`config.mk`:
```
export PLATFORM = ihp-sg13g2
export DESIGN_NAME = alu_arbiter
export DESIGN_NICKNAME = d
export VERILOG_FILES = /design/src/rtl/alu_arbiter.sv
export SDC_FILE = /design/constraint.sdc
export NUM_CORES = 1
export LEC_CHECK = 0
export ABC_AREA = 1
export ABC_CLOCK_PERIOD_IN_PS = 1650
export BUFFER_PORTS_ARGS = -buffer_cell sg13g2_buf_2
export CORE_ASPECT_RATIO = 1.5
export CORE_MARGIN = 20
export CORE_UTILIZATION = 25
export DETAILED_ROUTE_END_ITERATION = 10
export GPL_ROUTABILITY_DRIVEN = 0
export GPL_TIMING_DRIVEN = 0
export HOLD_SLACK_MARGIN = 0.15
export PLACE_DENSITY = 0.47
export SLEW_MARGIN = 20
export SYNTH_ARGS = -nofsm -noshare
export SYNTH_HDL_FRONTEND = slang
export SYNTH_SLANG_ARGS = --single-unit
```
`constraint.sdc`:
```
create_clock -name clk -period 1.65 [get_ports clk]
set_input_delay 0.0825 -clock clk [delete_from_list [all_inputs] [get_ports clk]]
set_output_delay 0.0825 -clock clk [all_outputs]
set_load 0.02 [all_outputs]
```
`src/rtl/alu_arbiter.sv`:
```
// Round-robin arbiter sharing one pipelined ALU among N_REQ requesters.
// In-flight operations carry a requester tag through a latency-matched pipe.
module alu_arbiter #(
    parameter int unsigned N_REQ   = 4,
    parameter int unsigned ALU_LAT = 1,
    parameter int unsigned DATA_W  = 32,
    parameter int unsigned OP_W    = 5
) (
    input  logic                    clk,
    input  logic                    reset,
    input  logic [N_REQ-1:0]        req_valid,
    output logic [N_REQ-1:0]        req_ready,
    input  logic [N_REQ*DATA_W-1:0] req_a,
    input  logic [N_REQ*DATA_W-1:0] req_b,
    input  logic [N_REQ*OP_W-1:0]   req_op,
    output logic [DATA_W-1:0]       alu_operand_a,
    output logic [DATA_W-1:0]       alu_operand_b,
    output logic [OP_W-1:0]         alu_op,
    input  logic [DATA_W-1:0]       alu_result,
    input  logic                    alu_zero,
    output logic [N_REQ-1:0]        rsp_valid,
    input  logic [N_REQ-1:0]        rsp_ready,
    output logic [N_REQ*DATA_W-1:0] rsp_result,
    output logic [N_REQ-1:0]        rsp_zero,
    output logic                    busy
);

    localparam int unsigned IdxW = $clog2(N_REQ);

    typedef enum logic [1:0] {StIdle, StInflight, StDone} state_e;

    state_e            state_q [N_REQ];
    state_e            state_d [N_REQ];
    logic [IdxW-1:0]   rr_ptr_q, rr_ptr_d;
    logic [N_REQ-1:0]  eligible;
    logic              grant_vld;
    logic [IdxW-1:0]   grant_idx;
    logic [IdxW-1:0]   cand;

    // Stage 0 is loaded at issue; stage ALU_LAT lines up with alu_result.
    logic [ALU_LAT:0]  tag_vld_q;
    logic [IdxW-1:0]   tag_id_q [ALU_LAT+1];
    logic              done_vld;
    logic [IdxW-1:0]   done_id;

    logic [DATA_W-1:0] result_q [N_REQ];
    logic [N_REQ-1:0]  zero_q;

    assign done_vld = tag_vld_q[ALU_LAT];
    assign done_id  = tag_id_q[ALU_LAT];

    always_comb begin
        for (int unsigned i = 0; i < N_REQ; i++) begin
            eligible[i] = req_valid[i] && (state_q[i] == StIdle);
        end
    end

    always_comb begin
        grant_vld = 1'b0;
        grant_idx = '0;
        cand      = '0;
        for (int unsigned k = 0; k < N_REQ; k++) begin
            cand = IdxW'((32'(rr_ptr_q) + k) % N_REQ);
            if (!grant_vld && eligible[cand]) begin
                grant_vld = 1'b1;
                grant_idx = cand;
            end
        end
    end

    // No handshake is offered while reset is held, so nothing is lost at a reset edge.
    always_comb begin
        req_ready = '0;
        if (grant_vld && reset) begin
            req_ready[grant_idx] = 1'b1;
        end
    end

    always_comb begin
        rr_ptr_d = rr_ptr_q;
        if (grant_vld) begin
            rr_ptr_d = (grant_idx == IdxW'(N_REQ - 1)) ? '0 : grant_idx + 1'b1;
        end
    end

    always_comb begin
        for (int unsigned i = 0; i < N_REQ; i++) begin
            state_d[i] = state_q[i];
            case (state_q[i])
                StIdle: begin
                    if (grant_vld && grant_idx == IdxW'(i)) state_d[i] = StInflight;
                end
                StInflight: begin
                    if (done_vld && done_id == IdxW'(i)) state_d[i] = StDone;
                end
                StDone: begin
                    if (rsp_ready[i]) state_d[i] = StIdle;
                end
                default: state_d[i] = StIdle;
            endcase
        end
    end

    always_ff @(posedge clk) begin
        if (!reset) begin
            rr_ptr_q      <= '0;
            tag_vld_q     <= '0;
            alu_operand_a <= '0;
            alu_operand_b <= '0;
            alu_op        <= '0;
            zero_q        <= '0;
            for (int unsigned s = 0; s <= ALU_LAT; s++) begin
                tag_id_q[s] <= '0;
            end
            for (int unsigned i = 0; i < N_REQ; i++) begin
                state_q[i]  <= StIdle;
                result_q[i] <= '0;
            end
        end else begin
            rr_ptr_q     <= rr_ptr_d;
            tag_vld_q[0] <= grant_vld;
            tag_id_q[0]  <= grant_idx;
            for (int unsigned s = 1; s <= ALU_LAT; s++) begin
                tag_vld_q[s] <= tag_vld_q[s-1];
                tag_id_q[s]  <= tag_id_q[s-1];
            end
            if (grant_vld) begin
                alu_operand_a <= req_a[32'(grant_idx)*DATA_W +: DATA_W];
                alu_operand_b <= req_b[32'(grant_idx)*DATA_W +: DATA_W];
                alu_op        <= req_op[32'(grant_idx)*OP_W +: OP_W];
            end
            if (done_vld) begin
                result_q[done_id] <= alu_result;
                zero_q[done_id]   <= alu_zero;
            end
            for (int unsigned i = 0; i < N_REQ; i++) begin
                state_q[i] <= state_d[i];
            end
        end
    end

    always_comb begin
        rsp_result = '0;
        rsp_valid  = '0;
        busy       = 1'b0;
        for (int unsigned i = 0; i < N_REQ; i++) begin
            rsp_result[i*DATA_W +: DATA_W] = result_q[i];
            rsp_valid[i] = (state_q[i] == StDone);
            busy         = busy | (state_q[i] != StIdle);
        end
    end

    assign rsp_zero = zero_q;

endmodule

```
Yosys cells after proc, flatten, opt, wreduce, memory -nomap -nowiden
Memories as Yosys holds them, arrays and structs flattened.
Index checks and enable logic that the tools add are counted.

operators by class
  add/sub/neg operators = 4
  multiply operators = 1
  $lt $le $gt $ge = 8
  eq/ne operators = 14
  shift-type cells = 3
  multiplexer cells = 53
  bitwise logic cells = 9
  reductions and logical operators = 32

operators with widths
  kind                                                                                 number
  128-bit by 8-bit indexed part select with 32-bit output                              2
  2-bit two-way mux                                                                    24
  32-bit two-way mux                                                                   1
  32-bit OR reduction                                                                  1
  2-bit one-hot mux with 3 select lines                                                4
  20-bit by 6-bit indexed part select with 5-bit output                                1
  1-bit logical AND                                                                    18
  2-bit by 3-bit less-than comparator with 1-bit output, second input constant         6
  2-bit equality test, second input constant                                           8
  1-bit two-way mux                                                                    16
  2-bit by 1-bit equality test with 1-bit output, second input constant                6
  2-bit logical NOT                                                                    6
  1-bit bitwise OR                                                                     9
  1-bit binary-select mux with 2-bit select                                            4
  2-bit nonzero test                                                                   4
  2-bit by 3-bit multiplier with 5-bit output, second input constant                   1
  2-bit by 1-bit adder with 2-bit output, second input constant                        2
  2-bit adder, second input constant                                                   2
  4-bit bitwise mux                                                                    1
  1-bit demux with 2-bit select                                                        2
  2-bit by 1-bit greater-or-equal comparator with 1-bit output, second input constant  2
  4-bit two-way mux                                                                    1
  1-bit logical NOT                                                                    3

storage, ports and cells
  flip-flop bits (word level) = 77
  memory bits (writable) = 140
  input port bits = 319
  output and inout bits = 210
  logic and storage cells = 133
  memories = 3

memory list
  name      words  width  rd ports  clocked after Yosys merged registers in  write ports  line  text
  result_q  4      32     4         0                                        4            46    logic [DATA_W-1:0] result_q [N_REQ];
  state_q   4      2      4         0                                        4            32    state_e state_q [N_REQ];
  tag_id_q  2      2      2         0                                        2            42    logic [IdxW-1:0] tag_id_q [ALU_LAT+1];

Logic depth before layout (Yosys ltp)
Gate-level depths: netlist of the first run.

  depth in word-level cells = 19
  depth in mapped cells = 18
  mapped depth without buffers = 16

Least setup slack after synthesis of the first run
Ideal clock, no wire load.

  kind = register to register
  from = reg rr_ptr_q[0]
  to = reg alu_op[1]
  library setup time = 0.119 ns
  arrival = 1.327 ns
  required time = 1.531 ns
  setup slack = 0.204 ns
  cell stages (with the launch flop) = 16
  path buffers = 4
  clock period less this slack = 1.446 ns
  cell sequence = dfrbpq_1 buf_16 xnor2_1 inv_2 nand3_1 nand2_2 nand3_1 nand2_1 nand2_2 buf_8 nor2_2 buf_8 buf_16 a21oi_2 nor2b_1 nor2_2

between the ends
  longest elaborated chain between the ends = 14
  elaborated cells between the ends (all ways) = 27
  those cells by class = add/sub (3); mul (1); shift (1); mux (16); reduce/logical (6)

RTL lines
  what                                                                                                  line  text
  from (decl)                                                                                           34    logic [IdxW-1:0] rr_ptr_q, rr_ptr_d;
  from (signal assigned)                                                                                120   rr_ptr_q <= rr_ptr_d;
  parallel branches: the longest is 14 deep, another holds 2-bit by 3-bit multiplier with 5-bit output  n/a
  to (signal assigned)                                                                                  130   alu_op <= req_op[32'(grant_idx)*OP_W +: OP_W];
  to (decl)                                                                                             18    output logic [OP_W-1:0] alu_op,

Parallel ways; which one is timed is not known. The select of a mux whose other input is x is not followed.
A chain may end at the register's enable or synchronous reset.

Worst setup path after layout of the first run
  from = reg rr_ptr_q[0]
  to = reg alu_operand_a[15]

between the ends
  longest elaborated chain between the ends = 13
  elaborated cells between the ends (all ways) = 26
  those cells by class = add/sub (3); shift (1); mux (16); reduce/logical (6)

RTL lines
  what                                                                                             line  text
  parallel branches: the longest is 13 deep, another holds 2-bit by 1-bit adder with 2-bit output  n/a
  to (signal assigned)                                                                             128   alu_operand_a <= req_a[32'(grant_idx)*DATA_W +: DATA_W];
  to (decl)                                                                                        16    output logic [DATA_W-1:0] alu_operand_a,

Parallel ways; which one is timed is not known. The select of a mux whose other input is x is not followed.

==> flow_summary.yaml, run 1 <==
run_status:
  status: "finished with violations"
  failing_checks: "negative setup slack"
sta:
  setup_ws_ns: -0.248
  worst_setup_skew_after_layout_ns: 0.00480
  finalWorstPathRequiredPeriod_ns: 1.90
  min_period_over_period: 1.15
  grt_setup_unrepaired: "true"
  worst_slew_pin_slew_ns: 0.311
  timing.max_slew.rel_slack: 0.876
  finalHoldViolations: 0
  fin_hold_ws_ns: 0.185
  drv_slew: 0
  fanout_violations: 0
  maxClockFrequency_mhz: 527
  finalSetupViolCount: 74
  setup_tns_ns: -11.84
die:
  design.core.area_sq_um: 84800
  tap-cell-count: 0
  rows: 94
  die_width_um: 279
  initial_core_util: 0.252
  io-pin-count: 529
  floorplan.die_area_sq_um: 111000
  die-height_um: 398
global_routing:
  grt-ovfl-total: 0
  antenna_found_initial: 0
  grt_max_degree: 9
  grt_use_total: 0.106
  global_route_wire_length_before_repair_mm: 128
  first_global_vias: 14870
finish:
  drive_gt1_frac: 0.381
  nNetsFinal: 2971
  number_of_antenna_diodes: 0
  fillerInstances: 4960
  finish.utilization: 0.455
  area_delta_synth_final_pct: 80.3
setup_path:
  worst-r2r-cell-count: 22
  cp-startpoint: "rr_ptr_q[0]$_SDFFE_PN0P_"
  slowest_stage: "sg13g2_dfrbpq_2"
  cp_slowest_stage_delay_ns: 0.20
  crit_path_max_fo: 7
  crit_chain: "buf_16 -> inv_8 -> buf_16 -> nand3_1 -> nand2_2 -> inv_2 -> nand2_2 -> nor2_2 -> nand2_2 -> nand3_1 -> nand2_2 -> buf_8 -> buf_16 -> nor2_2 -> buf_8 -> buf_2 -> buf_8 -> buf_16 -> nand2_2 -> nand3_1 -> nor2b_2 -> nor2_2"
  crit_end: "alu_operand_a[15]$_SDFFE_PN0P_"
  critical_path_buf_inv_count: 10
  worstSetupEndpointType: "flip-flop"
  cpMostUsedCell: "sg13g2_nand2_2"
  worstSetupStartpointType: "flip-flop"
  path_depth: 22
  worst_r2r_setup_slack_ns: -0.25
  critPathRequiredTime_ns: 1.79
  critical-path-top-delay-family: "simple AND/OR/NAND/NOR gates"
  critical_path_class: "reg -> reg"
  timing.rr.end: "alu_operand_a[15]$_SDFFE_PN0P_"
  worstReg2RegStart: "rr_ptr_q[0]$_SDFFE_PN0P_"
  crit_arrival_ns: 2.04
route:
  routed-via-count: 14292
  detailedRoute.firstIterationViolations: 875
  routed_wire_length_per_instance_um: 35.5
  drt_pass1_iterations: 6
  vias_per_cell: 5.39
  drt_wl_total_mm: 94.2
  total_drc_errors_in_the_routed_layout: 0
  final_antenna_net_count: 0
synthesis:
  largest_family_of_logic_cells_by_synthesized_area: "simple AND/OR/NAND/NOR gates"
  postSynth.topFlopCell: "sg13g2_dfrbpq_1"
  yosysTopAreaCellShare: 0.497
  top_cells_by_area_synth: "sg13g2_dfrbpq_1, sg13g2_o21ai_1, sg13g2_nand2_1"
  ys.warnings.count: 1
  synthDominantAreaCellType: "sg13g2_dfrbpq_1"
  yosys-top-cells-count: "sg13g2_nand2_1, sg13g2_dfrbpq_1, sg13g2_o21ai_1"
  synth_cell_types: 27
  count_of_state_elements_after_synthesis: 217
  post_synth_and_or_nand_nor_area_fraction: 0.268
  syn-mean-instance-area_sq_um: 15.4
  yosysSeqAreaShare: 0.497
  synth-xor-area-share: 0.000679
  most_frequent_cell_after_synthesis: "sg13g2_nand2_1"
  muxShareOfSynthArea: 0.0272
  synth_compound_gate_area_share: 0.109
  count_of_mapped_cells_out_of_synthesis: 1389
  syn-cell-area_sq_um: 21400
clock_network:
  cts_htree_levels: 2
  cts_buffer_depth: 3
  path_clk_slew_ns: 0.03
  cts_tree: "built"
  clkLatencyLatePin_ns: 0.26
  cts.sink_count: 217
  number_of_buffers_created_by_cts: 33
  cts_root_buffer: "sg13g2_buf_16"
power:
  vdd.ir_drop.worst_v: 0.0181
  clkPwrFrac: 0.132
  p_seq_frac: 0.243
  power.density_nw_per_um2: 925
  share_comb_of_total_power: 0.625
  p_int_w: 0.0234
  switchingPower_w: 0.0123
  total_leakage_power_nw: 3280
  switching_share: 0.344
hold_path:
  worstHoldPathType: "in -> reg"
  holdPathStages: 5
flow_run:
  drv.max_cap_violation_count: 0
placed_design:
  port_buffers: 527
  hpwlAfterDp_mm: 69.9
[routing by layer]
metal	up-vias	track usage	routed length (um)
Metal1	6945	-	-
Metal5	-	0.00103	396
Metal2	6703	0.236	43100
Metal4	26	0.0116	5710
Metal3	618	0.181	45000
[layout make-up]
type	instances	area (sq um)	share of cell area
Timing Repair Buffer	1019	13400	0.348
Sequential cell	217	10600	0.276
Clock inverter	1	5.44	0.000141
Clock buffer	34	1540	0.0400
Multi-Input combinational cell	934	9080	0.235
Buffer	86	1450	0.0377
Inverter	144	853	0.0221
Tie cell	217	1570	0.0409
[worst min-delay path by stage]
stage / from / endpoint / slack (ns)
3_3_place_gp: tag_vld_q[0]$_SDFF_PN0_ / tag_vld_q[1]$_SDFF_PN0_ / 0.25
3_5_place_dp: tag_vld_q[0]$_SDFF_PN0_ / tag_vld_q[1]$_SDFF_PN0_ / 0.25
4_1_cts: req_b[26] / alu_operand_b[26]$_SDFFE_PN0P_ / 0.15
5_1_grt: req_b[26] / alu_operand_b[26]$_SDFFE_PN0P_ / 0.19
2_1_floorplan: rsp_ready[2] / state_q[2][1]$_SDFFE_PN0P_ / 0.22
6_report: req_b[26] / alu_operand_b[26]$_SDFFE_PN0P_ / 0.18
[worst reg2reg max path, stage delays in order, from the launching register on]
cell,delay (ns)
sg13g2_dfrbpq_2,0.20
sg13g2_buf_16,0.09
sg13g2_inv_8,0.03
sg13g2_buf_16,0.06
sg13g2_nand3_1,0.11
sg13g2_nand2_2,0.09
sg13g2_inv_2,0.04
sg13g2_nand2_2,0.05
sg13g2_nor2_2,0.04
sg13g2_nand2_2,0.03
sg13g2_nand3_1,0.08
sg13g2_nand2_2,0.07
sg13g2_buf_8,0.09
sg13g2_buf_16,0.07
sg13g2_nor2_2,0.04
sg13g2_buf_8,0.10
sg13g2_buf_2,0.08
sg13g2_buf_8,0.08
sg13g2_buf_16,0.08
sg13g2_nand2_2,0.05
sg13g2_nand3_1,0.19
sg13g2_nor2b_2,0.10
sg13g2_nor2_2,0.04
[placed cells by master (no fill, tap or decap)]
| master | instances |
|---|---|
| sg13g2_buf_16 | 85 |
| sg13g2_buf_4 | 22 |
| sg13g2_xnor2_1 | 1 |
| sg13g2_nor2b_2 | 28 |
| sg13g2_dlygate4sd3_1 | 312 |
| sg13g2_nand2b_1 | 2 |
| sg13g2_mux2_1 | 32 |
| sg13g2_nor3_1 | 4 |
| sg13g2_tiehi | 217 |
| sg13g2_nor2_2 | 103 |
| sg13g2_nor2_1 | 11 |
| sg13g2_a22oi_1 | 5 |
| sg13g2_nor2b_1 | 60 |
| sg13g2_inv_8 | 5 |
| sg13g2_nand2_2 | 126 |
| sg13g2_nand3_1 | 141 |
| sg13g2_o21ai_1 | 185 |
| sg13g2_dfrbpq_2 | 3 |
| sg13g2_a21oi_2 | 21 |
| sg13g2_nand4_1 | 2 |
| sg13g2_buf_8 | 54 |
| sg13g2_nand2_1 | 175 |
| sg13g2_buf_2 | 561 |
| sg13g2_a21oi_1 | 38 |
| sg13g2_dfrbpq_1 | 214 |
| sg13g2_inv_2 | 3 |
| sg13g2_inv_1 | 137 |
| sg13g2_buf_1 | 105 |
[flip-flops by register name, summed over array words and instances, names as in the netlist]
name / cells
alu_operand_a: 32
tag_id_q: 4
rsp_zero: 4
state_q: 8
rr_ptr_q: 2
alu_operand_b: 32
tag_vld_q: 2
result_q: 128
alu_op: 5
[power by group through the flow]
stage | Clock (W) | Combinational, W | Sequential, W
floorplan | 0 | 0.00773 | 0.00904
detailed placement | 0 | 0.0130 | 0.00872
global route | 0.00496 | 0.0235 | 0.00872
CTS | 0.00476 | 0.0196 | 0.00867
finish | 0.00469 | 0.0223 | 0.00867
global placement | 0 | 0.0120 | 0.00869
[per-stage QoR]
stage	power (W)	cells	area, sq um	setup slack (ns)
floorplan	0.0168	1605	22900	0.204
finish	0.0356	2652	38500	-0.248
detailed placement	0.0217	2218	28300	-1.21
CTS	0.0330	2639	37700	-0.243
global placement	0.0207	2132	27700	-0.197
global route	0.0372	2652	38500	-0.377
[kinds of logic (layout without fill, tap and decap cells)]
group	after synthesis	in the layout
compound gates	249	249
xor+xnor	1	1
buf+inv	237	1284
flops	217	217
mux	32	32
other cells	1	217
simple gates	652	652
[repair_timing]
action,in CTS,in global routing
resized for setup,315,124
setup buffers,84,35
pin swaps,69,77
hold endpoints to repair,205,0
setup endpoints to repair,89,146
hold buffers,312,0
Note: power is estimated with default switching activity, not from simulation.
==> run 2, diff against run 1 <==
- GPL_ROUTABILITY_DRIVEN: 0 -> not set
- REMOVE_ABC_BUFFERS: not set -> 1
==> run 2 against run 1 <==
The flow still finishes with violations (negative setup slack). Fmax down 1.5%. Final area down 3.4%. Clock skew up 0.0088 ns. Total power down 6.6%. Global-route usage down 0.64 points. Utilization down 1.5 points. Setup slack worse by 0.030 ns. Sequential cell count unchanged. Sequential share of layout area up 0.97 points. Non-clock buffer count down 68.
==> flow_summary.yaml, run 2 (synthesis gave the netlist of run 1 again) <==
run_status:
  status: "finished with violations"
  failing_checks: "negative setup slack"
clock_network:
  cts_buffer_depth: 3
  path_clk_slew_ns: 0.03
  cts_tree: "built"
  cts_htree_levels: 2
  number_of_buffers_created_by_cts: 33
  clkLatencyLatePin_ns: 0.26
  cts_root_buffer: "sg13g2_buf_16"
  cts.sink_count: 217
global_routing:
  grt_max_degree: 9
  first_global_vias: 14674
  grt-ovfl-total: 0
  antenna_found_initial: 0
  global_route_wire_length_before_repair_mm: 122
  grt_use_total: 0.0995
setup_path:
  critPathRequiredTime_ns: 1.79
  crit_path_max_fo: 7
  critical_path_class: "reg -> reg"
  worstSetupEndpointType: "flip-flop"
  crit_arrival_ns: 2.07
  worstSetupStartpointType: "flip-flop"
placed_design:
  placedCellCount: 2183
  port_buffers: 528
  hpwlAfterDp_mm: 65.4
  place_congestion: 0.669
finish:
  most-common-layout-cells: "sg13g2_buf_2, sg13g2_dlygate4sd3_1, sg13g2_tiehi"
  largest_register_ffs: 128
  number_of_antenna_diodes: 0
  layoutNonFillerInstCount: 2584
  register_ranked_first_by_flip_flop_count: "result_q"
  area_delta_synth_final_pct: 74.2
  most_frequent_standard_cell_in_the_layout_excluding_fill_and_tap_cells: "sg13g2_buf_2"
  top_registers: "result_q: 128 flops, alu_operand_a: 32 flops, alu_operand_b: 32 flops"
  fillerInstances: 5043
  drive_gt1_frac: 0.392
  nNetsFinal: 2903
route:
  total_drc_errors_in_the_routed_layout: 0
  drt_wl_total_mm: 88.5
  routed-via-count: 13624
  routed_wire_length_per_instance_um: 34.3
  detailedRoute.firstIterationViolations: 866
  drt_pass1_iterations: 5
  vias_per_cell: 5.27
  maxUsedRoutingLayer: "Metal5"
  metal2Wirelength_mm: 39.5
  detailroute.wirelength.metal4_mm: 2.84
  final_antenna_net_count: 0
  metal3WireLength_mm: 45.9
sta:
  finalHoldViolations: 0
  worst_slew_pin_slew_ns: 0.339
  maxClockFrequency_mhz: 519
  drv_slew: 0
  finalSetupViolCount: 74
  grt_setup_unrepaired: "true"
  setup_ws_ns: -0.277
  min_period_over_period: 1.17
  fin_hold_ws_ns: 0.177
  fanout_violations: 0
  finalWorstPathRequiredPeriod_ns: 1.93
  timing.max_slew.rel_slack: 0.865
  worst_setup_skew_after_layout_ns: 0.0136
die:
  die-height_um: 398
  rows: 94
  io-pin-count: 529
  design.core.area_sq_um: 84800
  tap-cell-count: 0
  initial_core_util: 0.252
  floorplan.die_area_sq_um: 111000
  die_width_um: 279
hold_path:
  worstHoldPathType: "in -> reg"
power:
  power.density_nw_per_um2: 894
  total_leakage_power_nw: 3320
  vdd.ir_drop.worst_v: 0.0244
flow_run:
  drv.max_cap_violation_count: 0
[run 2: cell types whose count changed in the layout (fill, tap and decap cells not counted), sizes merged]
cell,before,now
buf,827,780
dlygate4sd3,312,291
[run 2: stage by stage]
stage	util	setup slack, ns	cell area, sq um	setup TNS [ns]	power [W]
global placement	0.312	-4.15	26500	-599.45	0.0166
CTS	0.427	-0.293	36200	-13.50	0.0309
detailed placement	0.325	-1.33	27500	-124.83	0.0196
floorplan	-	-1.67	21700	-161.02	0.0147
global route	0.439	-0.454	37200	-25.36	0.0348
finish	0.439	-0.277	37200	-13.55	0.0333
[run 2: report_power, final]
part,switching [W],total [W],internal (W)
sequential,0.000285,0.00867,0.00838
combinational,0.00946,0.0199,0.0105
clock,0.00170,0.00470,0.00300
[run 2: repair_timing]
| item | CTS | global route |
|---|---|---|
| pin swaps | 42 | 68 |
| setup buffers | 59 | 38 |
| hold buffers | 291 | 0 |
| endpoints found under the setup margin | 186 | 159 |
| resized for setup | 315 | 150 |
| hold endpoints to repair | 201 | 0 |
[run 2: path summary, 6_finish.rpt]
| check | slack, ns | to | start | depth (start not counted) |
|---|---|---|---|---|
| setup / recovery | -0.28 | alu_operand_b[23]$_SDFFE_PN0P_ | rr_ptr_q[0]$_SDFFE_PN0P_ | 19 |
| hold / removal | 0.18 | tag_id_q[0][2]$_SDFF_PN0_ | reset | 4 |
| setup reg to reg | -0.28 | alu_operand_b[23]$_SDFFE_PN0P_ | rr_ptr_q[0]$_SDFFE_PN0P_ | 19 |
| hold reg to reg | 0.25 | tag_id_q[0][3]$_SDFF_PN0_ | tag_id_q[0][1]$_SDFF_PN0_ | 2 |
[run 2: critical path, stage by stage (launching register included)]
cell	delay (ns)
sg13g2_dfrbpq_2	0.21
sg13g2_buf_8	0.09
sg13g2_xnor2_1	0.15
sg13g2_nand3_1	0.12
sg13g2_nand2_2	0.07
sg13g2_nand4_1	0.13
sg13g2_nand3_1	0.07
sg13g2_buf_4	0.13
sg13g2_buf_16	0.08
sg13g2_nor2_2	0.04
sg13g2_buf_8	0.09
sg13g2_buf_16	0.08
sg13g2_buf_16	0.07
sg13g2_buf_16	0.07
sg13g2_buf_8	0.07
sg13g2_buf_16	0.07
sg13g2_nand2_2	0.03
sg13g2_nand3_1	0.12
sg13g2_nor2_2	0.09
sg13g2_nor2_2	0.03
[run 2: cell type report]
class	count	area (sq um)	share of cell area
multi-input combinational	934	9220	0.248
tie	217	1570	0.0423
clock buffer	34	1540	0.0414
inverter	144	838	0.0225
sequential	217	10600	0.286
clock inverter	1	5.44	0.000146
timing repair buffer	1037	13400	0.360
[run 2: layer usage]
layer,GRT usage,up-vias
Metal5,0.000810,-
Metal2,0.209,6392
Metal4,0.00393,18
Metal1,-,6809
Metal3,0.186,405
